This run uses the ASAP7 PDK with modified .lib files. The gates' delay, capacitance and power values were changed, so the results differ from those of the original ASAP7. The other PDK files (.lef, .gds, wire RC) are unchanged.

### src/rtl/ptw_arbiter_if.sv
// Signal bundle between the I/D MMU page-table walkers, the PTW arbiter and the
// Wishbone classic read port it drives.
interface ptw_arbiter_if;
    logic        i_ptw_req;
    logic [31:0] i_ptw_addr;
    logic [31:0] i_ptw_data;
    logic        i_ptw_ack;

    logic        d_ptw_req;
    logic [31:0] d_ptw_addr;
    logic [31:0] d_ptw_data;
    logic        d_ptw_ack;

    logic        wb_cyc_o;
    logic        wb_stb_o;
    logic        wb_we_o;
    logic [3:0]  wb_sel_o;
    logic [31:0] wb_adr_o;
    logic [31:0] wb_dat_i;
    logic        wb_ack_i;
    logic        wb_err_i;

    // Arbiter side: answers the MMUs, masters the bus.
    modport master (
        input  i_ptw_req, i_ptw_addr, d_ptw_req, d_ptw_addr,
        input  wb_dat_i, wb_ack_i, wb_err_i,
        output i_ptw_data, i_ptw_ack, d_ptw_data, d_ptw_ack,
        output wb_cyc_o, wb_stb_o, wb_we_o, wb_sel_o, wb_adr_o
    );

    // Environment side: MMU requesters and the bus slave.
    modport slave (
        output i_ptw_req, i_ptw_addr, d_ptw_req, d_ptw_addr,
        output wb_dat_i, wb_ack_i, wb_err_i,
        input  i_ptw_data, i_ptw_ack, d_ptw_data, d_ptw_ack,
        input  wb_cyc_o, wb_stb_o, wb_we_o, wb_sel_o, wb_adr_o
    );
endinterface

### src/rtl/ptw_arbiter.sv
// Round-robin arbiter merging I-side and D-side Sv32 PTW reads onto one Wishbone
// classic read port; one outstanding access, registered responses, bus timeout.
module ptw_arbiter #(
    parameter int unsigned TIMEOUT = 255
) (
    input logic           clk,
    input logic           rst,
    ptw_arbiter_if.master bus
);
    typedef enum logic [1:0] {
        S_IDLE = 2'd0,
        S_BUS  = 2'd1,
        S_RESP = 2'd2
    } state_t;

    localparam logic [15:0] TO_LIM = 16'(TIMEOUT);
    localparam bit          TO_EN  = (TIMEOUT != 0);

    state_t      state_q;
    logic        last_grant_q;
    logic        gnt_q;
    logic        cyc_q;
    logic        i_ack_q;
    logic        d_ack_q;
    logic [31:0] adr_q;
    logic [31:0] i_data_q;
    logic [31:0] d_data_q;
    logic [15:0] cnt_q;

    logic        any_req;
    logic        gnt_d;
    logic [31:0] req_adr;
    logic [15:0] cnt_d;
    logic        bus_done;
    logic [31:0] data_d;

    always_comb begin
        any_req  = bus.i_ptw_req | bus.d_ptw_req;
        // D wins when it is alone, or on a tie when I was served last.
        gnt_d    = bus.d_ptw_req & (~bus.i_ptw_req | ~last_grant_q);
        req_adr  = gnt_d ? bus.d_ptw_addr : bus.i_ptw_addr;
        cnt_d    = (cnt_q == 16'hFFFF) ? cnt_q : cnt_q + 16'd1;
        bus_done = bus.wb_err_i | bus.wb_ack_i | (TO_EN && (cnt_d == TO_LIM));
        // Error and timeout both return an all-zero PTE (V=0) so the MMU faults.
        data_d   = (bus.wb_ack_i & ~bus.wb_err_i) ? bus.wb_dat_i : 32'h0;
    end

    always_ff @(posedge clk or posedge rst) begin
        if (rst) begin
            state_q      <= S_IDLE;
            last_grant_q <= 1'b1;
            gnt_q        <= 1'b0;
            cyc_q        <= 1'b0;
            i_ack_q      <= 1'b0;
            d_ack_q      <= 1'b0;
            adr_q        <= 32'h0;
            i_data_q     <= 32'h0;
            d_data_q     <= 32'h0;
            cnt_q        <= 16'h0;
        end else begin
            case (state_q)
                S_IDLE: begin
                    if (any_req) begin
                        gnt_q        <= gnt_d;
                        last_grant_q <= gnt_d;
                        adr_q        <= {req_adr[31:2], 2'b00};
                        cnt_q        <= 16'h0;
                        cyc_q        <= 1'b1;
                        state_q      <= S_BUS;
                    end
                end
                S_BUS: begin
                    if (bus_done) begin
                        cyc_q    <= 1'b0;
                        i_ack_q  <= ~gnt_q;
                        d_ack_q  <= gnt_q;
                        i_data_q <= gnt_q ? 32'h0 : data_d;
                        d_data_q <= gnt_q ? data_d : 32'h0;
                        state_q  <= S_RESP;
                    end else begin
                        cnt_q <= cnt_d;
                    end
                end
                S_RESP: begin
                    // Requests are not sampled here; the MMU may be swapping its address.
                    i_ack_q  <= 1'b0;
                    d_ack_q  <= 1'b0;
                    i_data_q <= 32'h0;
                    d_data_q <= 32'h0;
                    state_q  <= S_IDLE;
                end
                default: begin
                    state_q <= S_IDLE;
                end
            endcase
        end
    end

    assign bus.wb_cyc_o   = cyc_q;
    assign bus.wb_stb_o   = cyc_q;
    assign bus.wb_we_o    = 1'b0;
    assign bus.wb_sel_o   = 4'hF;
    assign bus.wb_adr_o   = adr_q;
    assign bus.i_ptw_ack  = i_ack_q;
    assign bus.d_ptw_ack  = d_ack_q;
    assign bus.i_ptw_data = i_data_q;
    assign bus.d_ptw_data = d_data_q;
endmodule
### src/flat_wrapper.sv
// flat-port wrapper written by rule: the top's interface ports become plain ports
module ptw_arbiter_flat 
#(
    parameter int unsigned TIMEOUT = 255
)
  (clk, rst, bus_i_ptw_req, bus_i_ptw_addr, bus_d_ptw_req, bus_d_ptw_addr, bus_wb_dat_i, bus_wb_ack_i, bus_wb_err_i, bus_i_ptw_data, bus_i_ptw_ack, bus_d_ptw_data, bus_d_ptw_ack, bus_wb_cyc_o, bus_wb_stb_o, bus_wb_we_o, bus_wb_sel_o, bus_wb_adr_o);
  ptw_arbiter_if bus_i ();
  input logic clk;
  input logic rst;
  input wire logic [$bits(bus_i.i_ptw_req)-1:0] bus_i_ptw_req;
  input wire logic [$bits(bus_i.i_ptw_addr)-1:0] bus_i_ptw_addr;
  input wire logic [$bits(bus_i.d_ptw_req)-1:0] bus_d_ptw_req;
  input wire logic [$bits(bus_i.d_ptw_addr)-1:0] bus_d_ptw_addr;
  input wire logic [$bits(bus_i.wb_dat_i)-1:0] bus_wb_dat_i;
  input wire logic [$bits(bus_i.wb_ack_i)-1:0] bus_wb_ack_i;
  input wire logic [$bits(bus_i.wb_err_i)-1:0] bus_wb_err_i;
  output wire logic [$bits(bus_i.i_ptw_data)-1:0] bus_i_ptw_data;
  output wire logic [$bits(bus_i.i_ptw_ack)-1:0] bus_i_ptw_ack;
  output wire logic [$bits(bus_i.d_ptw_data)-1:0] bus_d_ptw_data;
  output wire logic [$bits(bus_i.d_ptw_ack)-1:0] bus_d_ptw_ack;
  output wire logic [$bits(bus_i.wb_cyc_o)-1:0] bus_wb_cyc_o;
  output wire logic [$bits(bus_i.wb_stb_o)-1:0] bus_wb_stb_o;
  output wire logic [$bits(bus_i.wb_we_o)-1:0] bus_wb_we_o;
  output wire logic [$bits(bus_i.wb_sel_o)-1:0] bus_wb_sel_o;
  output wire logic [$bits(bus_i.wb_adr_o)-1:0] bus_wb_adr_o;
  assign bus_i.i_ptw_req = bus_i_ptw_req;
  assign bus_i.i_ptw_addr = bus_i_ptw_addr;
  assign bus_i.d_ptw_req = bus_d_ptw_req;
  assign bus_i.d_ptw_addr = bus_d_ptw_addr;
  assign bus_i.wb_dat_i = bus_wb_dat_i;
  assign bus_i.wb_ack_i = bus_wb_ack_i;
  assign bus_i.wb_err_i = bus_wb_err_i;
  assign bus_i_ptw_data = bus_i.i_ptw_data;
  assign bus_i_ptw_ack = bus_i.i_ptw_ack;
  assign bus_d_ptw_data = bus_i.d_ptw_data;
  assign bus_d_ptw_ack = bus_i.d_ptw_ack;
  assign bus_wb_cyc_o = bus_i.wb_cyc_o;
  assign bus_wb_stb_o = bus_i.wb_stb_o;
  assign bus_wb_we_o = bus_i.wb_we_o;
  assign bus_wb_sel_o = bus_i.wb_sel_o;
  assign bus_wb_adr_o = bus_i.wb_adr_o;
  ptw_arbiter #(.TIMEOUT(TIMEOUT)) u_core (.clk(clk), .rst(rst), .bus(bus_i));
endmodule
### config.mk
export PLATFORM = asap7
export DESIGN_NAME = ptw_arbiter_flat
export DESIGN_NICKNAME = d
export VERILOG_FILES = /design/src/rtl/ptw_arbiter_if.sv /design/src/rtl/ptw_arbiter.sv /design/src/flat_wrapper.sv
export SDC_FILE = /design/constraint.sdc
export NUM_CORES = 1
export LEC_CHECK = 0
export ABC_AREA = 0
export BUFFER_PORTS_ARGS = -buffer_cell BUFx4_ASAP7_75t_R
export CAP_MARGIN = 20
export CORE_UTILIZATION = 50
export CORNER = TC
export DETAILED_ROUTE_END_ITERATION = 10
export PLACE_DENSITY = 0.79
export SYNTH_ARGS = -nofsm -noshare
export SYNTH_HDL_FRONTEND = slang
export SYNTH_SLANG_ARGS = --single-unit
export TC_NLDM_LIB_FILES = /design/modified/asap7sc7p5t_AO_RVT_TT_nldm_211120.lib /design/modified/asap7sc7p5t_INVBUF_RVT_TT_nldm_220122.lib /design/modified/asap7sc7p5t_OA_RVT_TT_nldm_211120.lib /design/modified/asap7sc7p5t_SIMPLE_RVT_TT_nldm_211120.lib /design/modified/asap7sc7p5t_SEQ_RVT_TT_nldm_220123.lib
### constraint.sdc
# times in ps, capacitances in fF
create_clock -name clk -period 1300 [get_ports clk]
set_input_delay 260 -clock clk [delete_from_list [all_inputs] [get_ports clk]]
set_output_delay 260 -clock clk [all_outputs]
set_load 5 [all_outputs]
### asap7_excerpts/config.mk
# Excerpt of asap7/config.mk
# A value set with ?= is a default, which the design's own settings replace.
export DONT_USE_CELLS          = *x1p*_ASAP7* *xp*_ASAP7*
export DONT_USE_CELLS          += SDF* ICG*
export MIN_ROUTING_LAYER       ?= M2
export MIN_CLK_ROUTING_LAYER   ?= M4
export MAX_ROUTING_LAYER       ?= M7
### asap7_excerpts/tech.lef
# Excerpt of asap7/lef/asap7_tech_1x_201209.lef
LAYER M1
  TYPE ROUTING ;
  DIRECTION VERTICAL ;
  PITCH 0.036 ;
  WIDTH 0.018 ;
END M1
LAYER M2
  TYPE ROUTING ;
  DIRECTION HORIZONTAL ;
  WIDTH 0.018 ;
  PITCH 0.045 0.036 ;
END M2
LAYER M3
  TYPE ROUTING ;
  DIRECTION VERTICAL ;
  PITCH 0.036 ;
  WIDTH 0.018 ;
END M3
LAYER M4
  TYPE ROUTING ;
  DIRECTION HORIZONTAL ;
  PITCH 0.048 ;
  WIDTH 0.024 ;
END M4
LAYER M5
  TYPE ROUTING ;
  DIRECTION VERTICAL ;
  PITCH 0.048 ;
  WIDTH 0.024 ;
END M5
LAYER M6
  TYPE ROUTING ;
  DIRECTION HORIZONTAL ;
  PITCH 0.064 ;
  WIDTH 0.032 ;
END M6
LAYER M7
  TYPE ROUTING ;
  DIRECTION VERTICAL ;
  PITCH 0.064 ;
  WIDTH 0.032 ;
  TYPE ROUTING ;
  DIRECTION VERTICAL ;
END M7
# Excerpt of asap7/lef/asap7sc7p5t_28_R_1x_220121a.lef
SITE asap7sc7p5t
  CLASS CORE ;
  SIZE 0.054 BY 0.270 ;
END asap7sc7p5t
### asap7_excerpts/setRC.tcl
# Excerpt of asap7/setRC.tcl
# Resistance in kohm and capacitance in fF, per um of wire. Final timing uses extracted values instead.
set_layer_rc -layer M2 -resistance 4.62311E-02 -capacitance 1.84542E-01
set_layer_rc -layer M3 -resistance 3.63251E-02 -capacitance 1.53955E-01
set_layer_rc -layer M4 -resistance 2.03083E-02 -capacitance 1.89434E-01
set_layer_rc -layer M5 -resistance 1.93005E-02 -capacitance 1.71593E-01
set_layer_rc -layer M6 -resistance 1.18619E-02 -capacitance 1.76146E-01
set_layer_rc -layer M7 -resistance 1.25311E-02 -capacitance 1.47030E-01
set_wire_rc -signal -resistance 3.23151E-02 -capacitance 1.73323E-01
set_wire_rc -clock -resistance 5.13971E-02 -capacitance 1.44549E-01
### asap7_excerpts/modified/cells.lib
/* modified .lib (not the original values) */
/* Excerpt of the modified library that the flow read. Cells: for some kinds of gate, the type with
   the most instances after synthesis of the first run. It also covers part of the worst setup path
   after synthesis of the first run. Delay tables are given for some arcs of that path, cut to the
   rows and columns near its slews and loads. Where several tables fit an arc's edges, the slowest
   sets its delay; tables that set no delay on this path are left out. The other tables are samples,
   cut to their first index points. All files have the units and conditions of the first. Other
   cells, attributes and tables are omitted. */
/* /design/modified/asap7sc7p5t_AO_RVT_TT_nldm_211120.lib (modified) */
library (asap7sc7p5t_AO_RVT_TT_nldm_211120) {
  delay_model : table_lookup;
  capacitive_load_unit (1,ff);
  leakage_power_unit : "1pW";
  time_unit : "1ps";
  voltage_unit : "1V";
  nom_voltage : 0.7;
  lu_table_template (delay_template_7x7_x1) {
    variable_1 : input_net_transition;
    variable_2 : total_output_net_capacitance;
  }
  cell (AO21x1_ASAP7_75t_R) {
    area : 0.08748;
    pin (Y) {
      direction : output;
      function : "(A1 * A2) + (B)";
      timing () {
        related_pin : "B";
        timing_sense : positive_unate;
        timing_type : combinational;
        when : "(!A1 * A2)";
        cell_fall (delay_template_7x7_x1) {
          index_1 ("10, 20");
          index_2 ("0.72, 1.44");
          values ( \
            "16.1026, 18.3302", \
            "17.9707, 20.1835" \
          );
        }
      }
    }
    pin (A1) {
      direction : input;
      capacitance : 0.639429;
    }
    pin (A2) {
      direction : input;
      capacitance : 0.655523;
    }
    pin (B) {
      direction : input;
      capacitance : 0.656348;
    }
  }
  cell (AO21x2_ASAP7_75t_R) {
    area : 0.10206;
    leakage_power () {
      value : 115.933;
    }
    pin (Y) {
      direction : output;
      function : "(A1 * A2) + (B)";
    }
    pin (A1) {
      direction : input;
      capacitance : 0.63979;
    }
    pin (A2) {
      direction : input;
      capacitance : 0.65757;
    }
    pin (B) {
      direction : input;
      capacitance : 0.658313;
    }
  }
}
/* /design/modified/asap7sc7p5t_INVBUF_RVT_TT_nldm_220122.lib (modified) */
library (asap7sc7p5t_INVBUF_RVT_TT_nldm_211120) {
  lu_table_template (delay_template_7x7_x1) {
    variable_1 : input_net_transition;
    variable_2 : total_output_net_capacitance;
  }
  power_lut_template (power_template_7x7_x1) {
    variable_1 : input_transition_time;
    variable_2 : total_output_net_capacitance;
  }
  cell (BUFx2_ASAP7_75t_R) {
    area : 0.0729;
    leakage_power () {
      value : 99.591;
    }
    pin (Y) {
      direction : output;
      function : "A";
    }
    pin (A) {
      direction : input;
      capacitance : 0.769362;
    }
  }
  cell (BUFx3_ASAP7_75t_R) {
    area : 0.08748;
    pin (Y) {
      direction : output;
      function : "A";
      timing () {
        related_pin : "A";
        timing_sense : positive_unate;
        timing_type : combinational;
        cell_fall (delay_template_7x7_x1) {
          index_1 ("5, 10");
          index_2 ("5.76, 11.52");
          values ( \
            "15.159, 19.6145", \
            "16.2968, 20.7675" \
          );
        }
      }
    }
    pin (A) {
      direction : input;
      capacitance : 0.90661;
    }
  }
  cell (INVx1_ASAP7_75t_R) {
    area : 0.04374;
    leakage_power () {
      value : 23.533;
    }
    pin (Y) {
      direction : output;
      function : "!A";
      timing () {
        related_pin : "A";
        timing_sense : negative_unate;
        timing_type : combinational;
        cell_rise (delay_template_7x7_x1) {
          index_1 ("5, 10, 20");
          index_2 ("0.72, 1.44, 2.88");
          values ( \
            "4.55872, 6.49523, 10.2798", \
            "5.74158, 7.66649, 11.4265", \
            "7.65151, 10.0773, 13.9686" \
          );
        }
      }
      internal_power () {
        related_pin : "A";
        rise_power (power_template_7x7_x1) {
          index_1 ("5, 10, 20");
          index_2 ("0.72, 1.44, 2.88");
          values ( \
            "0.132518, 0.135985, 0.138328", \
            "0.126698, 0.129969, 0.130971", \
            "0.124658, 0.126726, 0.130836" \
          );
        }
      }
    }
    pin (A) {
      direction : input;
      capacitance : 0.880298;
    }
  }
}
/* /design/modified/asap7sc7p5t_OA_RVT_TT_nldm_211120.lib (modified) */
library (asap7sc7p5t_OA_RVT_TT_nldm_211120) {
  lu_table_template (delay_template_7x7_x1) {
    variable_1 : input_net_transition;
    variable_2 : total_output_net_capacitance;
  }
  cell (OA211x2_ASAP7_75t_R) {
    area : 0.11664;
    leakage_power () {
      value : 101.405;
    }
    pin (Y) {
      direction : output;
      function : "(A1 * B * C) + (A2 * B * C)";
    }
    pin (A1) {
      direction : input;
      capacitance : 0.68821;
    }
    pin (A2) {
      direction : input;
      capacitance : 0.72884;
    }
    pin (B) {
      direction : input;
      capacitance : 0.555275;
    }
    pin (C) {
      direction : input;
      capacitance : 0.57028;
    }
  }
  cell (OAI21x1_ASAP7_75t_R) {
    area : 0.11664;
    pin (Y) {
      direction : output;
      function : "(!A1 * !A2) + (!B)";
      timing () {
        related_pin : "B";
        timing_sense : negative_unate;
        timing_type : combinational;
        when : "(!A1 * A2)";
        cell_rise (delay_template_7x7_x1) {
          index_1 ("20, 40, 80");
          index_2 ("0.72, 1.44, 2.88");
          values ( \
            "7.94772, 9.69843, 12.5518", \
            "10.5723, 13.0665, 16.9965", \
            "14.1411, 17.6079, 23.0433" \
          );
        }
      }
    }
    pin (A1) {
      direction : input;
      capacitance : 1.56848;
    }
    pin (A2) {
      direction : input;
      capacitance : 1.34302;
    }
    pin (B) {
      direction : input;
      capacitance : 1.76347;
    }
  }
}
/* /design/modified/asap7sc7p5t_SIMPLE_RVT_TT_nldm_211120.lib (modified) */
library (asap7sc7p5t_SIMPLE_RVT_TT_nldm_211120) {
  lu_table_template (delay_template_7x7_x1) {
    variable_1 : input_net_transition;
    variable_2 : total_output_net_capacitance;
  }
  power_lut_template (power_template_7x7_x1) {
    variable_1 : input_transition_time;
    variable_2 : total_output_net_capacitance;
  }
  cell (AND4x1_ASAP7_75t_R) {
    area : 0.10206;
    leakage_power () {
      value : 46.9852;
    }
    pin (Y) {
      direction : output;
      function : "(A * B * C * D)";
      timing () {
        related_pin : "A";
        timing_sense : positive_unate;
        timing_type : combinational;
        cell_rise (delay_template_7x7_x1) {
          index_1 ("5, 10");
          index_2 ("0.72, 1.44");
          values ( \
            "24.3029, 28.1095", \
            "25.3445, 29.1837" \
          );
        }
      }
      internal_power () {
        related_pin : "D";
        rise_power (power_template_7x7_x1) {
          index_1 ("5, 10, 20");
          index_2 ("0.72, 1.44");
          values ( \
            "0.11285, 0.116846", \
            "0.109285, 0.113169", \
            "0.104522, 0.108232" \
          );
        }
      }
    }
    pin (A) {
      direction : input;
      capacitance : 0.915715;
    }
    pin (B) {
      direction : input;
      capacitance : 0.850882;
    }
    pin (C) {
      direction : input;
      capacitance : 0.845928;
    }
    pin (D) {
      direction : input;
      capacitance : 0.87438;
    }
  }
  cell (NAND2x1_ASAP7_75t_R) {
    area : 0.08748;
    leakage_power () {
      value : 60.2154;
    }
    pin (Y) {
      direction : output;
      function : "(!A) + (!B)";
      timing () {
        related_pin : "A";
        timing_sense : negative_unate;
        timing_type : combinational;
        cell_rise (delay_template_7x7_x1) {
          index_1 ("5, 10, 20");
          index_2 ("0.72, 1.44, 2.88");
          values ( \
            "7.26397, 9.33891, 13.386", \
            "8.46475, 10.6078, 14.6413", \
            "11.0255, 13.1281, 17.2117" \
          );
        }
      }
    }
    pin (A) {
      direction : input;
      capacitance : 1.03969;
    }
    pin (B) {
      direction : input;
      capacitance : 1.03985;
    }
  }
  cell (NOR2x1_ASAP7_75t_R) {
    area : 0.08748;
    leakage_power () {
      value : 38.5695;
    }
    pin (Y) {
      direction : output;
      function : "(!A * !B)";
      timing () {
        related_pin : "A";
        timing_sense : negative_unate;
        timing_type : combinational;
        cell_rise (delay_template_7x7_x1) {
          index_1 ("5, 10, 20");
          index_2 ("0.72, 1.44");
          values ( \
            "6.2674, 8.16202", \
            "7.28277, 9.19235", \
            "8.89489, 11.0198" \
          );
        }
      }
    }
    pin (A) {
      direction : input;
      capacitance : 1.54209;
    }
    pin (B) {
      direction : input;
      capacitance : 1.56646;
    }
  }
  cell (OR2x2_ASAP7_75t_R) {
    area : 0.08748;
    pin (Y) {
      direction : output;
      function : "(A) + (B)";
      timing () {
        related_pin : "A";
        timing_sense : positive_unate;
        timing_type : combinational;
        cell_fall (delay_template_7x7_x1) {
          index_1 ("5, 10");
          index_2 ("1.44, 2.88, 5.76");
          values ( \
            "19.798, 22.7167, 27.5414", \
            "20.9665, 23.8765, 28.7131" \
          );
        }
      }
    }
    pin (A) {
      direction : input;
      capacitance : 0.577657;
    }
    pin (B) {
      direction : input;
      capacitance : 0.593671;
    }
  }
  cell (OR3x1_ASAP7_75t_R) {
    area : 0.08748;
    leakage_power () {
      value : 63.2234;
    }
    pin (Y) {
      direction : output;
      function : "(A) + (B) + (C)";
      timing () {
        related_pin : "C";
        timing_sense : positive_unate;
        timing_type : combinational;
        cell_fall (delay_template_7x7_x1) {
          index_1 ("10, 20");
          index_2 ("0.72, 1.44");
          values ( \
            "24.7129, 27.7702", \
            "26.4881, 29.5412" \
          );
        }
      }
    }
    pin (A) {
      direction : input;
      capacitance : 0.67432;
    }
    pin (B) {
      direction : input;
      capacitance : 0.630491;
    }
    pin (C) {
      direction : input;
      capacitance : 0.630817;
    }
  }
  cell (OR5x1_ASAP7_75t_R) {
    area : 0.11664;
    pin (Y) {
      direction : output;
      function : "(A) + (B) + (C) + (D) + (E)";
      timing () {
        related_pin : "E";
        timing_sense : positive_unate;
        timing_type : combinational;
        cell_fall (delay_template_7x7_x1) {
          index_1 ("10, 20");
          index_2 ("0.72, 1.44, 2.88");
          values ( \
            "39.5506, 43.3933, 49.5864", \
            "41.1526, 44.9998, 51.1877" \
          );
        }
      }
    }
    pin (A) {
      direction : input;
      capacitance : 0.588994;
    }
    pin (B) {
      direction : input;
      capacitance : 0.53542;
    }
    pin (C) {
      direction : input;
      capacitance : 0.533527;
    }
    pin (D) {
      direction : input;
      capacitance : 0.534245;
    }
    pin (E) {
      direction : input;
      capacitance : 0.576776;
    }
  }
  cell (TIEHIx1_ASAP7_75t_R) {
    area : 0.04374;
    leakage_power () {
      value : 0.605015;
    }
    pin (H) {
      direction : output;
      function : "1";
    }
  }
  cell (XNOR2x1_ASAP7_75t_R) {
    area : 0.17496;
    leakage_power () {
      value : 104.557;
    }
    pin (Y) {
      direction : output;
      function : "(A * B) + (!A * !B)";
      timing () {
        related_pin : "A";
        timing_sense : positive_unate;
        timing_type : combinational;
        when : "B";
        cell_rise (delay_template_7x7_x1) {
          index_1 ("5, 10");
          index_2 ("0.72, 1.44, 2.88");
          values ( \
            "18.4885, 20.5727, 23.8985", \
            "19.8654, 21.858, 25.2602" \
          );
        }
      }
    }
    pin (A) {
      direction : input;
      capacitance : 1.7323;
    }
    pin (B) {
      direction : input;
      capacitance : 1.72864;
    }
  }
}
/* /design/modified/asap7sc7p5t_SEQ_RVT_TT_nldm_220123.lib (modified) */
library (asap7sc7p5t_SEQ_RVT_TT_nldm_220123) {
  lu_table_template (delay_template_7x7) {
    variable_1 : input_net_transition;
    variable_2 : total_output_net_capacitance;
  }
  power_lut_template (passive_power_template_7x1) {
    variable_1 : input_transition_time;
  }
  cell (DFFASRHQNx1_ASAP7_75t_R) {
    area : 0.37908;
    leakage_power () {
      value : 138.506;
    }
    pin (QN) {
      direction : output;
      function : "IQN";
      timing () {
        related_pin : "CLK";
        timing_sense : non_unate;
        timing_type : rising_edge;
        cell_rise (delay_template_7x7) {
          index_1 ("5, 10");
          index_2 ("0.72, 1.44");
          values ( \
            "49.7474, 54.7784", \
            "51.4204, 56.4497" \
          );
        }
      }
    }
    pin (CLK) {
      direction : input;
      capacitance : 0.546221;
      internal_power () {
        when : "(!D * !RESETN * !SETN * !QN)";
        rise_power (passive_power_template_7x1) {
          index_1 ("5, 10");
          values ( \
            "0.507327, 0.501805" \
          );
        }
      }
    }
    pin (D) {
      direction : input;
      capacitance : 0.662781;
    }
    pin (RESETN) {
      direction : input;
      capacitance : 0.872952;
    }
    pin (SETN) {
      direction : input;
      capacitance : 1.27375;
    }
    ff (IQN,IQNN) {
      clear : "!SETN";
      clocked_on : "CLK";
      next_state : "!D";
      preset : "!RESETN";
    }
  }
}
Results with the modified .lib:
* Word level (Yosys, flattened, before mapping)
Cells that the tools add are included.
Word-level totals: flip-flop bits (word level) 117, bits of input ports 102, output and inout bits 105, logic and storage cells 58
Cells by class: add/subtract/negate cells 1, equality and inequality tests 7, mux-type cells 22, bitwise logic cells 10, reductions and logical operators 8
Operators with widths (count):
- $mux 32 | 6
- $pmux 32 s2 | 2
- $mux 16 | 3
- $pmux 16 s2 | 1
- $add 16x1->16 const B | 1
- $eq 16x16->1 const B | 1
- $eq 16x8->1 const B | 1
- $pmux 1 s2 | 3
- $reduce_and 2->1 | 3
- $reduce_and 3->1 | 2
- $mux 1 | 4
- $mux 2 | 2
- $ne 2x1->1 const B | 2
- $not 1->1 | 4
- $or 1x1->1 | 4
- $pmux 2 s2 | 1
- $reduce_bool 2->1 | 2
- $and 1x1->1 | 2
- $eq 2x1->1 const B | 1
- $eq 2x2->1 const B | 1
- $logic_not 2->1 | 1
- $ne 2x2->1 const B | 1

* Logic depth before layout (Yosys ltp)
Gate-level depths: netlist of the first run.
depth after elaboration 6, gate-level depth with buffers 11, gate-level depth less buffers 7

* Worst setup path before layout of the first run
No wires, ideal clock.
path kind input-to-reg, start input port bus_wb_ack_i, end register u_core.cnt_q[14], library setup time 26.0 ps, data arrival time 391.6 ps, required time 1274.0 ps, path slack 882.4 ps, stages 6, buffers on the path 1, cells stage by stage OR2x2 -> OR3x1 -> AO21x1 -> BUFx3 -> OR5x1 -> OAI21x1
On the way: word-level cells in the longest chain between the ends 4
Ends and longest elaborated chain:
- from (decl) | RTL line flat_wrapper.sv:15 | input wire logic [$bits(bus_i.wb_ack_i)-1:0] bus_wb_ack_i;
- $or 1x1->1 (2 in series) | RTL line ptw_arbiter.sv:43 | bus_done = bus.wb_err_i | bus.wb_ack_i | (TO_EN && (cnt_d == TO_LIM));
- $ne 2x2->1 (no line)
- $reduce_and 3->1 (no line)
- to (signal assigned) | RTL line ptw_arbiter.sv:81 | cnt_q <= cnt_d;
- to (decl) | RTL line ptw_arbiter.sv:28 | logic [15:0] cnt_q;
Every way passes these cells. A chain may end at the register's enable or synchronous reset.

* Worst setup path in the final report of the first run
start input port bus_wb_ack_i, end register u_core.i_data_q[23], in the netlist u_core.bus.i_ptw_data[23]
On the way: word-level cells in the longest chain between the ends 5
Ends and longest elaborated chain:
- $and 1x1->1 | RTL line ptw_arbiter.sv:45 | data_d = (bus.wb_ack_i & ~bus.wb_err_i) ? bus.wb_dat_i : 32'h0;
- $mux 32 | RTL line ptw_arbiter.sv:45
- $mux 32 | RTL line ptw_arbiter.sv:77 | i_data_q <= gnt_q ? 32'h0 : data_d;
- $mux 32 | RTL line ptw_arbiter.sv:73 | if (bus_done) begin
- $pmux 32 s2 | RTL line ptw_arbiter.sv:61 | case (state_q)
- to (signal assigned) | RTL line ptw_arbiter.sv:77
- to (decl) | RTL line ptw_arbiter.sv:26 | logic [31:0] i_data_q;
Several ways; a longest one is shown, not always the timed one. The select of a mux whose other input is x is not followed.

* Use of the excerpt's cells after synthesis of the first run
Instances and area:
- INVx1 | count 143, total area 6.255 um^2
- DFFASRHQNx1 | count 117, total area 44.352 um^2
- AND4x1 | count 65, total area 6.634 um^2
- AO21x2 | count 60, total area 6.124 um^2
- NAND2x1 | count 35, total area 3.062 um^2
- OA211x2 | count 31, total area 3.616 um^2
- AO21x1 | count 31, total area 2.712 um^2
- BUFx2 | count 24, total area 1.750 um^2
- OAI21x1 | count 10, total area 1.166 um^2
- OR3x1 | count 8, total area 0.700 um^2
- NOR2x1 | count 7, total area 0.612 um^2
- OR2x2 | count 5, total area 0.437 um^2
- OR5x1 | count 4, total area 0.467 um^2
- XNOR2x1 | count 1, total area 0.175 um^2
- BUFx3 | count 1, total area 0.087 um^2
- TIEHIx1 | count 1, total area 0.044 um^2
- other types (23) | count 114, total area 15.586 um^2
- all cells | count 657, total area 93.779 um^2

* Slew, load and delay along the worst setup path after synthesis of the first run
No wires, ideal clock.
Start of the path: path kind input-to-reg, input arrival 260.0 ps
Arcs:
- OR2x2 | timing arc A to Y, edges fall to fall, input transition 0.0 ps, load 2.33 fF, cell delay 20.4 ps
- OR3x1 | timing arc C to Y, edges fall to fall, input transition 12.0 ps, load 0.66 fF, cell delay 24.8 ps
- AO21x1 | timing arc B to Y, edges fall to fall, input transition 10.8 ps, load 0.91 fF, cell delay 16.8 ps
- BUFx3 | timing arc A to Y, edges fall to fall, input transition 8.1 ps, load 6.49 fF, cell delay 16.4 ps
- OR5x1 | timing arc E to Y, edges fall to fall, input transition 12.8 ps, load 1.76 fF, cell delay 45.2 ps
- OAI21x1 | timing arc B to Y, edges fall to rise, input transition 20.9 ps, load 0.66 fF, cell delay 7.9 ps
At the end point: data arrival time 391.6 ps, required time 1274.0 ps, path slack 882.4 ps

Results with the modified .lib:
==> impl_metrics.tcl, run 1 <==
set metrics [dict create \
    dp_hpwl_um 1438 \
    crit_type "in -> reg" \
    overflow 0 \
    path_max_fanout 64 \
    rsz0062_at_grt "false" \
    seqCellArea_sq_um 44.35 \
    grt_max_degree 65 \
    first_iter_violations 260 \
    finalClockSkew_ps 4.586 \
    place_ws_ps 791.8 \
    die_w_um 15.70 \
    cp-end-kind "register" \
    wl_per_cell_um 1.911 \
    crit_required_ps 1337 \
    num_vias 7042 \
    cap_violations 0 \
    synthCells 657 \
    max_freq_mhz 2106 \
    ios 207 \
    p_per_area_nw_per_um2 6418 \
    place_congestion 0.5522 \
    period_minus_slack_ps 474.9 \
    clock-root-buffer "BUFx4" \
    start_kind "input pin" \
    min_path_type "reg -> reg" \
    drt-total-wl_um 2010 \
    finalSetupViolations 0 \
    routed_via_density 6.694 \
    final_cell_mix "BUFx4 (196), INVx1 (142), TIEHIx1 (121)" \
    htreeDepth 4 \
    tns_ps 0 \
    crit_arrival_ps 512 \
    yosysWarnings 1 \
    cts_tree "built" \
    start_util 0.5085 \
    p_leak_nw 59.66 \
    fp-row-count 50 \
    timing_worst_slew_pin_value_ps 262.7 \
    antenna_cells 0 \
    yosysUniqueCellTypes 39 \
    hold_buffers 0 \
    clockBufferDepth 2 \
    peakVddDrop_uv 1879 \
    cts_sinks 117 \
    cts_setup_buffers 0 \
    port_buffers 195 \
    grt_pass1_wl_um 3217 \
    antenna_left 0 \
    grt_usage 0.1007 \
    drv_slew 0 \
    outcome "finished clean" \
    layout.filler_cells 970 \
    layout.nets 1043 \
    drive_gt1_frac 0.3676 \
    die_h_um 15.70 \
    avgSynthCellArea_sq_um 0.1427 \
    relSlewSlack 0.1791 \
    drc 0 \
    fin_ws_ps 825.1 \
    syn2layout_area_growth_pct 27.52 \
    grt_pass1_vias 6534 \
    yosysSeqAreaShare 0.4729 \
    finalHoldViolations 0 \
    finalCritPeriodShare 0.3653 \
    ys_ff_latch 117 \
    final_common_cell "BUFx4" \
    finalPower_mw 0.7675 \
    clkTransAtPathRegs_ps 11 \
    cts_made_buffers 17 \
    cts_resized 0 \
    core_sq_um 184.4 \
    clk_latency_ps 62 \
    drt-pass1-iter-count 4 \
    syn-cell-area_sq_um 93.78 \
    multi_input_area_sq_um 35.68 \
    dieArea_sq_um 246.3 \
]
## state kept, by name, indices dropped and copies added, names as in the netlist
| register | cells |
|---|---|
| u_core.bus.d_ptw_ack | 1 |
| u_core.bus.d_ptw_data | 32 |
| u_core.bus.i_ptw_ack | 1 |
| u_core.bus.i_ptw_data | 32 |
| u_core.bus.wb_adr_o | 30 |
| u_core.bus.wb_cyc_o | 1 |
| u_core.cnt_q | 16 |
| u_core.gnt_q | 1 |
| u_core.last_grant_q | 1 |
| u_core.state_q | 2 |
## critical path, stage by stage
cell and delay [ps]:
BUFx4 14, OR2x2 19, AO21x1 17, AO31x2 92, AND4x1 56, AO21x2 14
## power breakdown
group | switching (mW) | leakage, nW | internal, mW
registers | 0.0266 | 8.79 | 0.258
logic | 0.193 | 46.2 | 0.152
clock network | 0.0529 | 4.65 | 0.0841
## logic make-up (layout without fill, tap and decap cells)
kind of cell	count (synthesis)	after routing	synth area share
AO/OA/AOI/OAI	189	189	0.2222
XOR/XNOR	2	2	0.003576
buffers and inverters	199	372	0.1457
flip-flops	117	117	0.4729
other	2	124	0.0009328
AND/OR/NAND/NOR	148	148	0.1547
## final cells by class
cell class / instances / share of cell area
clock inverter: 9 / 0.005121
multi-input combinational: 339 / 0.2983
clock buffer: 21 / 0.03402
inverter: 143 / 0.05255
sequential: 117 / 0.3709
tie: 124 / 0.04535
tap: 100 / 0.02438
timing repair buffer: 199 / 0.1693
## per-stage QoR
stage	cell area [sq um]	hold slack, ps	std cells	util
after floorplan	99.11	53.76	779	-
after global placement	114.9	54.89	1022	0.6230
after detailed placement	114.9	55.18	1022	0.6230
after CTS	119.6	55.03	1052	0.6484
after global routing	119.6	56.06	1052	0.6484
final	119.6	54.79	1052	0.6484
## path summary, 6_finish.rpt
check / from / endpoint / slack, ps / depth (start not counted)
min reg2reg: u_core.bus.wb_adr_o[19] / u_core.bus.wb_adr_o[19] / 55 / 1
max in group asynchronous: rst / u_core.cnt_q[12] / 948 / 3
max reg2reg: u_core.cnt_q[0] / u_core.bus.i_ptw_data[23] / 835 / 7
min: u_core.bus.wb_adr_o[19] / u_core.bus.wb_adr_o[19] / 55 / 1
max: bus_wb_ack_i / u_core.bus.i_ptw_data[23] / 825 / 6
min in group asynchronous: rst / u_core.bus.wb_adr_o[20] / 226 / 2
## synth_stat cells
library cell  number  area (sq um)
AND3x1             2        0.1750
OA21x2             7        0.7144
DFFASRHQNx1      117         44.35
XNOR2x2            1        0.1604
AOI21x1           33         3.849
XNOR2x1            1        0.1750
BUFx4             12         1.225
AND5x1             1        0.1166
OR4x2              1        0.1166
OR2x2              5        0.4374
AO21x1            31         2.712
BUFx2             24         1.750
NAND3x1            1        0.1604
AO32x1             2        0.2333
AND4x2             1        0.1166
AND2x2             8        0.6998
BUFx10             1        0.2041
BUFx6f             5        0.7290
OR2x4              2        0.2333
BUFx12f           13         3.412
OA31x2             2        0.4374
OAI21x1           10         1.166
OR5x1              4        0.4666
OR3x1              8        0.6998
AO21x2            60         6.124
OR4x1              5        0.5103
AO31x2             1        0.2333
NOR3x1             2        0.3208
NOR2x1             7        0.6124
AO221x1            2        0.2916
NAND2x1           35         3.062
AOI22x1           10         1.458
TIELOx1            1       0.04374
NAND2x2            1        0.1458
BUFx3              1       0.08748
AND4x1            65         6.634
INVx1            143         6.255
TIEHIx1            1       0.04374
OA211x2           31         3.616
## layer usage
| metal | GRT usage | share of wire | wire, um |
|---|---|---|---|
| M2 | 0.2241 | 0.34 | 692 |
| M6 | 0 | 0 | 0 |
| M3 | 0.1834 | 0.46 | 930 |
| M4 | 0.05195 | 0.13 | 271 |
| M5 | 0.04033 | 0.057 | 115 |
| M7 | 0 | 0 | 0 |
No activity file was read; power rests on OpenSTA's default activity.
==> run 2, diff against run 1 <==
clock period = 470 ps   (was 1300 ps; I/O delays follow)
Results with the modified .lib:
==> run 2 against run 1 <==
Against the previous run: register-to-register slack lost 760 ps; combinational power grew to 2.8 times the previous value; largest cell class unchanged; sequential power grew to 2.8 times the previous value; sequential cell count is the same; cell count grew 0.86%; total power grew to 2.8 times the previous value.
==> impl_metrics.tcl, run 2 (synthesis gave the netlist of run 1 again) <==
set metrics [dict create \
    wl_m4_um 267 \
    layout.filler_cells 989 \
    place_ws_ps 83.97 \
    htreeDepth 4 \
    path_max_fanout 17 \
    grt_max_degree 64 \
    layout.nets 1051 \
    outcome "finished clean" \
    final_cells 1061 \
    clock-root-buffer "BUFx4" \
    wl_m2_um 674 \
    cts_made_buffers 17 \
    timing_worst_slew_pin_value_ps 206.0 \
    routed_via_density 6.613 \
    place_area_sq_um 115.8 \
    die_h_um 15.70 \
    ios 207 \
    rsz0062_at_grt "false" \
    path_cells "OR4x2 > NOR3x1 > AO32x1 > AND5x1 > AO21x1 > NAND2x2 > AOI22x1" \
    dieArea_sq_um 246.3 \
    start_util 0.5085 \
    core_sq_um 184.4 \
    placedCellCount 1030 \
    grt_usage 0.1006 \
    final_common_cell "BUFx4" \
    cts_resized 0 \
    clkTransAtPathRegs_ps 11 \
    final_cell_mix "BUFx4 (196), INVx1 (142), TIEHIx1 (121)" \
    max_freq_mhz 2524 \
    final_area_sq_um 120.2 \
    finalSetupViolations 0 \
    cp_slowest_cell "DFFASRHQNx1" \
    multi_input_area_sq_um 35.68 \
    hold_buffers 0 \
    pwr-share-comb 0.461 \
    relSlewSlack 0.3563 \
    drt-pass1-iter-count 4 \
    drive_gt1_frac 0.3736 \
    finalHoldViolations 0 \
    antenna_left 0 \
    cap_violations 0 \
    grt_pass1_wl_um 3206 \
    p_switching_mw 0.7665 \
    fp-row-count 50 \
    clockBufferDepth 2 \
    drc 0 \
    peakVddDrop_uv 5010 \
    syn2layout_area_growth_pct 28.19 \
    cts_tree "built" \
    place_congestion 0.5483 \
    seqCellArea_sq_um 44.35 \
    rr_startpoint "u_core.cnt_q[0]" \
    crit_arrival_ps 436 \
    netSwitchingFraction 0.3604 \
    finalClockSkew_ps 7.310 \
    antenna_cells 0 \
    fin_util 0.6518 \
    cts_setup_buffers 0 \
    finalCritPeriodShare 0.8430 \
    cp-end-kind "register" \
    tns_ps 0 \
    first_iter_violations 168 \
    drt-total-wl_um 1982 \
    crit_type "reg -> reg" \
    critical_path.startpoint "u_core.cnt_q[0]" \
    min_path_type "in -> async" \
    start_kind "register" \
    m3_wirelength_um 914 \
    pwr-share-seq 0.371 \
    period_minus_slack_ps 396.2 \
    power_frac_clock 0.168 \
    fin_ws_ps 73.77 \
    die_w_um 15.70 \
    overflow 0 \
    p_leak_nw 60.15 \
    wl_per_cell_um 1.868 \
    max_stage_delay_ps 84 \
    num_vias 7016 \
    grt_pass1_vias 6634 \
    drv_slew 0 \
    internal-power_mw 1.360 \
    finalPower_mw 2.127 \
    port_buffers 195 \
    p_per_area_nw_per_um2 17690 \
    clk_latency_ps 65 \
    dp_hpwl_um 1450 \
    crit_required_ps 510 \
    cts_sinks 117 \
    hold_ws_ps 39.77 \
]
==> run 2: cell count changes in the layout (fill, tap and decap cells not counted), moves of 2 or more <==
cell / change
BUFx8: -4
INVx4: +2
INVx2: +2
BUFx3: +4
BUFx6f: +4
==> run 2: worst max-delay path: cells and delay by family (launching register included) <==
family	cells	cell delay, ps
and+or+nand+nor	4	173
AOI/OAI and AO/OA	3	98
DFF	1	84
==> run 2: cell type report <==
class | count | share of cell area
tap | 100 | 0.02426
inverter | 143 | 0.05227
tie | 124 | 0.04512
timing repair buffer | 207 | 0.1762
multi-input combinational | 339 | 0.2968
clock buffer | 18 | 0.02862
sequential | 117 | 0.3690
clock inverter | 13 | 0.007762
==> run 2: worst paths after layout <==
path                                        endpoint  slack (ps)  depth (start not counted)
max                                  u_core.cnt_q[3]          74                          7
min                          u_core.bus.wb_adr_o[22]          40                          2
max reg2reg                          u_core.cnt_q[3]          74                          7
min reg2reg                  u_core.bus.wb_adr_o[21]          55                          1
max in group asynchronous  u_core.bus.d_ptw_data[10]         297                          3
min in group clk             u_core.bus.wb_adr_o[21]          55                          1
==> run 2: power by group through the flow <==
stage	clock network [mW]	logic, mW	registers [mW]
after global placement	0	0.978	0.795
after CTS	0.361	0.984	0.789
after detailed placement	0	0.982	0.796
after global routing	0.371	1.01	0.794
final	0.358	0.980	0.789
after floorplan	0	0.863	0.790
==> run 2: metal layers <==
metal  vias up  global-route usage  share of wire
M4         130             0.04762           0.13
M3         478              0.1857           0.46
M7           -                   0              0
M1        2652                   -              -
M5           0             0.04683          0.063
M2        3756              0.2191           0.34
M6           0                   0              0
==> run 3, diff against run 2 <==
CORE_UTILIZATION = 49   (was 50)
PLACE_DENSITY = 0.8   (was 0.79)
clock period = 324 ps   (was 470 ps; I/O delays follow)
Results with the modified .lib:
==> run 3 against run 2 <==
Against the previous run: final area increased by 3.0%; the run now ends with negative setup slack unresolved; cell count increased by 3.4%; die area increased by 1.8%; critical path depth increased by 2; total power increased by 48%; sequential power increased by 43%.
==> impl_metrics.tcl, run 3 (synthesis gave the netlist of run 1 again) <==
set metrics [dict create \
    outcome "finished, violations left" \
    violations "negative setup slack" \
    p_per_area_nw_per_um2 25360 \
    crit_type "reg -> reg" \
    max_stage_delay_ps 54 \
    crit_required_ps 366 \
    start_util 0.5045 \
    syn2layout_area_growth_pct 32.03 \
    max_freq_mhz 3042 \
    rr_startpoint "u_core.cnt_q[2]" \
    p_leak_nw 65.63 \
    drive_gt1_frac 0.3972 \
    path_max_fanout 32 \
    final_cells 1097 \
    drt-pass1-iter-count 4 \
    path_cells "BUFx3 > OR5x1 > OR3x1 > AOI21x1 > AND4x2 > AO31x2 > BUFx10 > AND4x1 > AO21x2" \
    fin_ws_ps -4.704 \
    cp.depth 9 \
    final_common_cell "BUFx4" \
    finalHoldViolations 0 \
    dieArea_sq_um 250.7 \
    grt_usage 0.1009 \
    drv_slew 0 \
    num_vias 7167 \
    crit_family "simple AND/OR/NAND/NOR gates" \
    reg2reg_depth 9 \
    die_h_um 15.83 \
    timing_worst_slew_pin_value_ps 142.0 \
    wl_m4_um 271 \
    hold_buffers 0 \
    core_sq_um 185.9 \
    layout.nets 1086 \
    first_iter_violations 194 \
    start_kind "register" \
    drc 0 \
    period_minus_slack_ps 328.7 \
    clkTransAtPathRegs_ps 11 \
    finalSetupViolations 35 \
    seqCellArea_sq_um 44.35 \
    port_buffers 195 \
    cp-end-kind "register" \
    dp_hpwl_um 1516 \
    overflow 0 \
    grt_max_degree 53 \
    htreeDepth 4 \
    finalCritPeriodShare 1.015 \
    critical_path.startpoint "u_core.cnt_q[2]" \
    multi_input_area_sq_um 35.69 \
    ios 207 \
    place_area_sq_um 118.8 \
    rsz0062_at_grt "true" \
    finalClockSkew_ps 6.125 \
    final_cell_mix "BUFx4 (197), INVx1 (142), TIEHIx1 (121)" \
    wl_per_cell_um 1.839 \
    cts_sinks 117 \
    drt-total-wl_um 2017 \
    cp_slowest_cell "DFFASRHQNx1" \
    place_congestion 0.5551 \
    grt_pass1_vias 6672 \
    crit_arrival_ps 371 \
    grt_pass1_wl_um 3268 \
    layout.filler_cells 945 \
    routed_via_density 6.533 \
    cts_made_buffers 17 \
    clockBufferDepth 2 \
    peakVddDrop_uv 9071 \
    placedCellCount 1060 \
    clk_latency_ps 63 \
    antenna_cells 0 \
    min_path_type "in -> async" \
    tns_ps -59.46 \
    crit_buf_inv 2 \
    fp-row-count 50 \
    relSlewSlack 0.5564 \
    clock-root-buffer "BUFx4" \
    cap_violations 0 \
    cts_tree "built" \
    m3_wirelength_um 941 \
    die_w_um 15.83 \
    antenna_left 0 \
    final_area_sq_um 123.8 \
    wl_m2_um 692 \
]
run 3: cell count changes in the layout (fill, tap and decap cells not counted):
cell	change
BUFx10	+2
BUFx4	+1
BUFx3	+28
INVx2	-2
INVx3	+4
BUFx6f	+3
BUFx2	+1
BUFx4f	+1
INVx4	-2
AO21x2	+1
AO21x1	-1
run 3: where the power goes:
part / switching (mW) / internal, mW / leakage (nW)
combinational: 0.796 / 0.684 / 52.6
clock: 0.227 / 0.299 / 4.22
sequential: 0.0969 / 1.04 / 8.79
total: 1.12 / 2.02 / 65.6
run 3: per-layer routing:
layer,vias up,share of wire,track usage
M1,2723,-,-
M2,3821,0.34,0.2276
M3,499,0.47,0.1885
M4,124,0.13,0.04611
M5,0,0.055,0.03734
M6,0,0,0
M7,-,0,0
run 3: worst register-to-register path, delay by kind of cell, from the launching register on:
kind                   cells  stage delay [ps]
buffers and inverters      2               40
DFF                        1               54
AOI/OAI and AO/OA          3               52
and+or+nand+nor            4              161
run 3: stage by stage:
| stage | power [mW] | hold WS (ps) | utilization | setup WS (ps) |
|---|---|---|---|---|
| after global placement | 2.603 | 54.92 | 0.6388 | -0.07019 |
| after detailed placement | 2.611 | 55.29 | 0.6388 | -1.528 |
| after floorplan | 2.396 | 53.76 | - | -6.640 |
| after global routing | 3.215 | 23.99 | 0.6660 | -10.27 |
| after CTS | 3.140 | 26.72 | 0.6638 | 0.03739 |
| final | 3.139 | 21.45 | 0.6660 | -4.704 |
run 3: final timing paths:
kind	endpoint	slack, ps
max	u_core.bus.d_ptw_data[14]	-5
min	u_core.bus.d_ptw_data[26]	21
max reg2reg	u_core.bus.d_ptw_data[14]	-5
min reg2reg	u_core.bus.wb_adr_o[25]	55
max in group asynchronous	u_core.bus.i_ptw_data[30]	214
min in group clk	u_core.last_grant_q	28
run 3: layout make-up:
class	instances	area share
timing repair buffer	242	0.1995
inverter	143	0.05075
tie	124	0.04381
clock buffer	19	0.02838
tap	100	0.02355
clock inverter	13	0.007537
sequential	117	0.3582
multi-input combinational	339	0.2883
run 3: repair_timing:
action,in CTS,in global routing
setup endpoints to repair,69,79
gates cloned,0,1
resized for setup,2,2
setup buffers,1,3
pin swaps,0,14
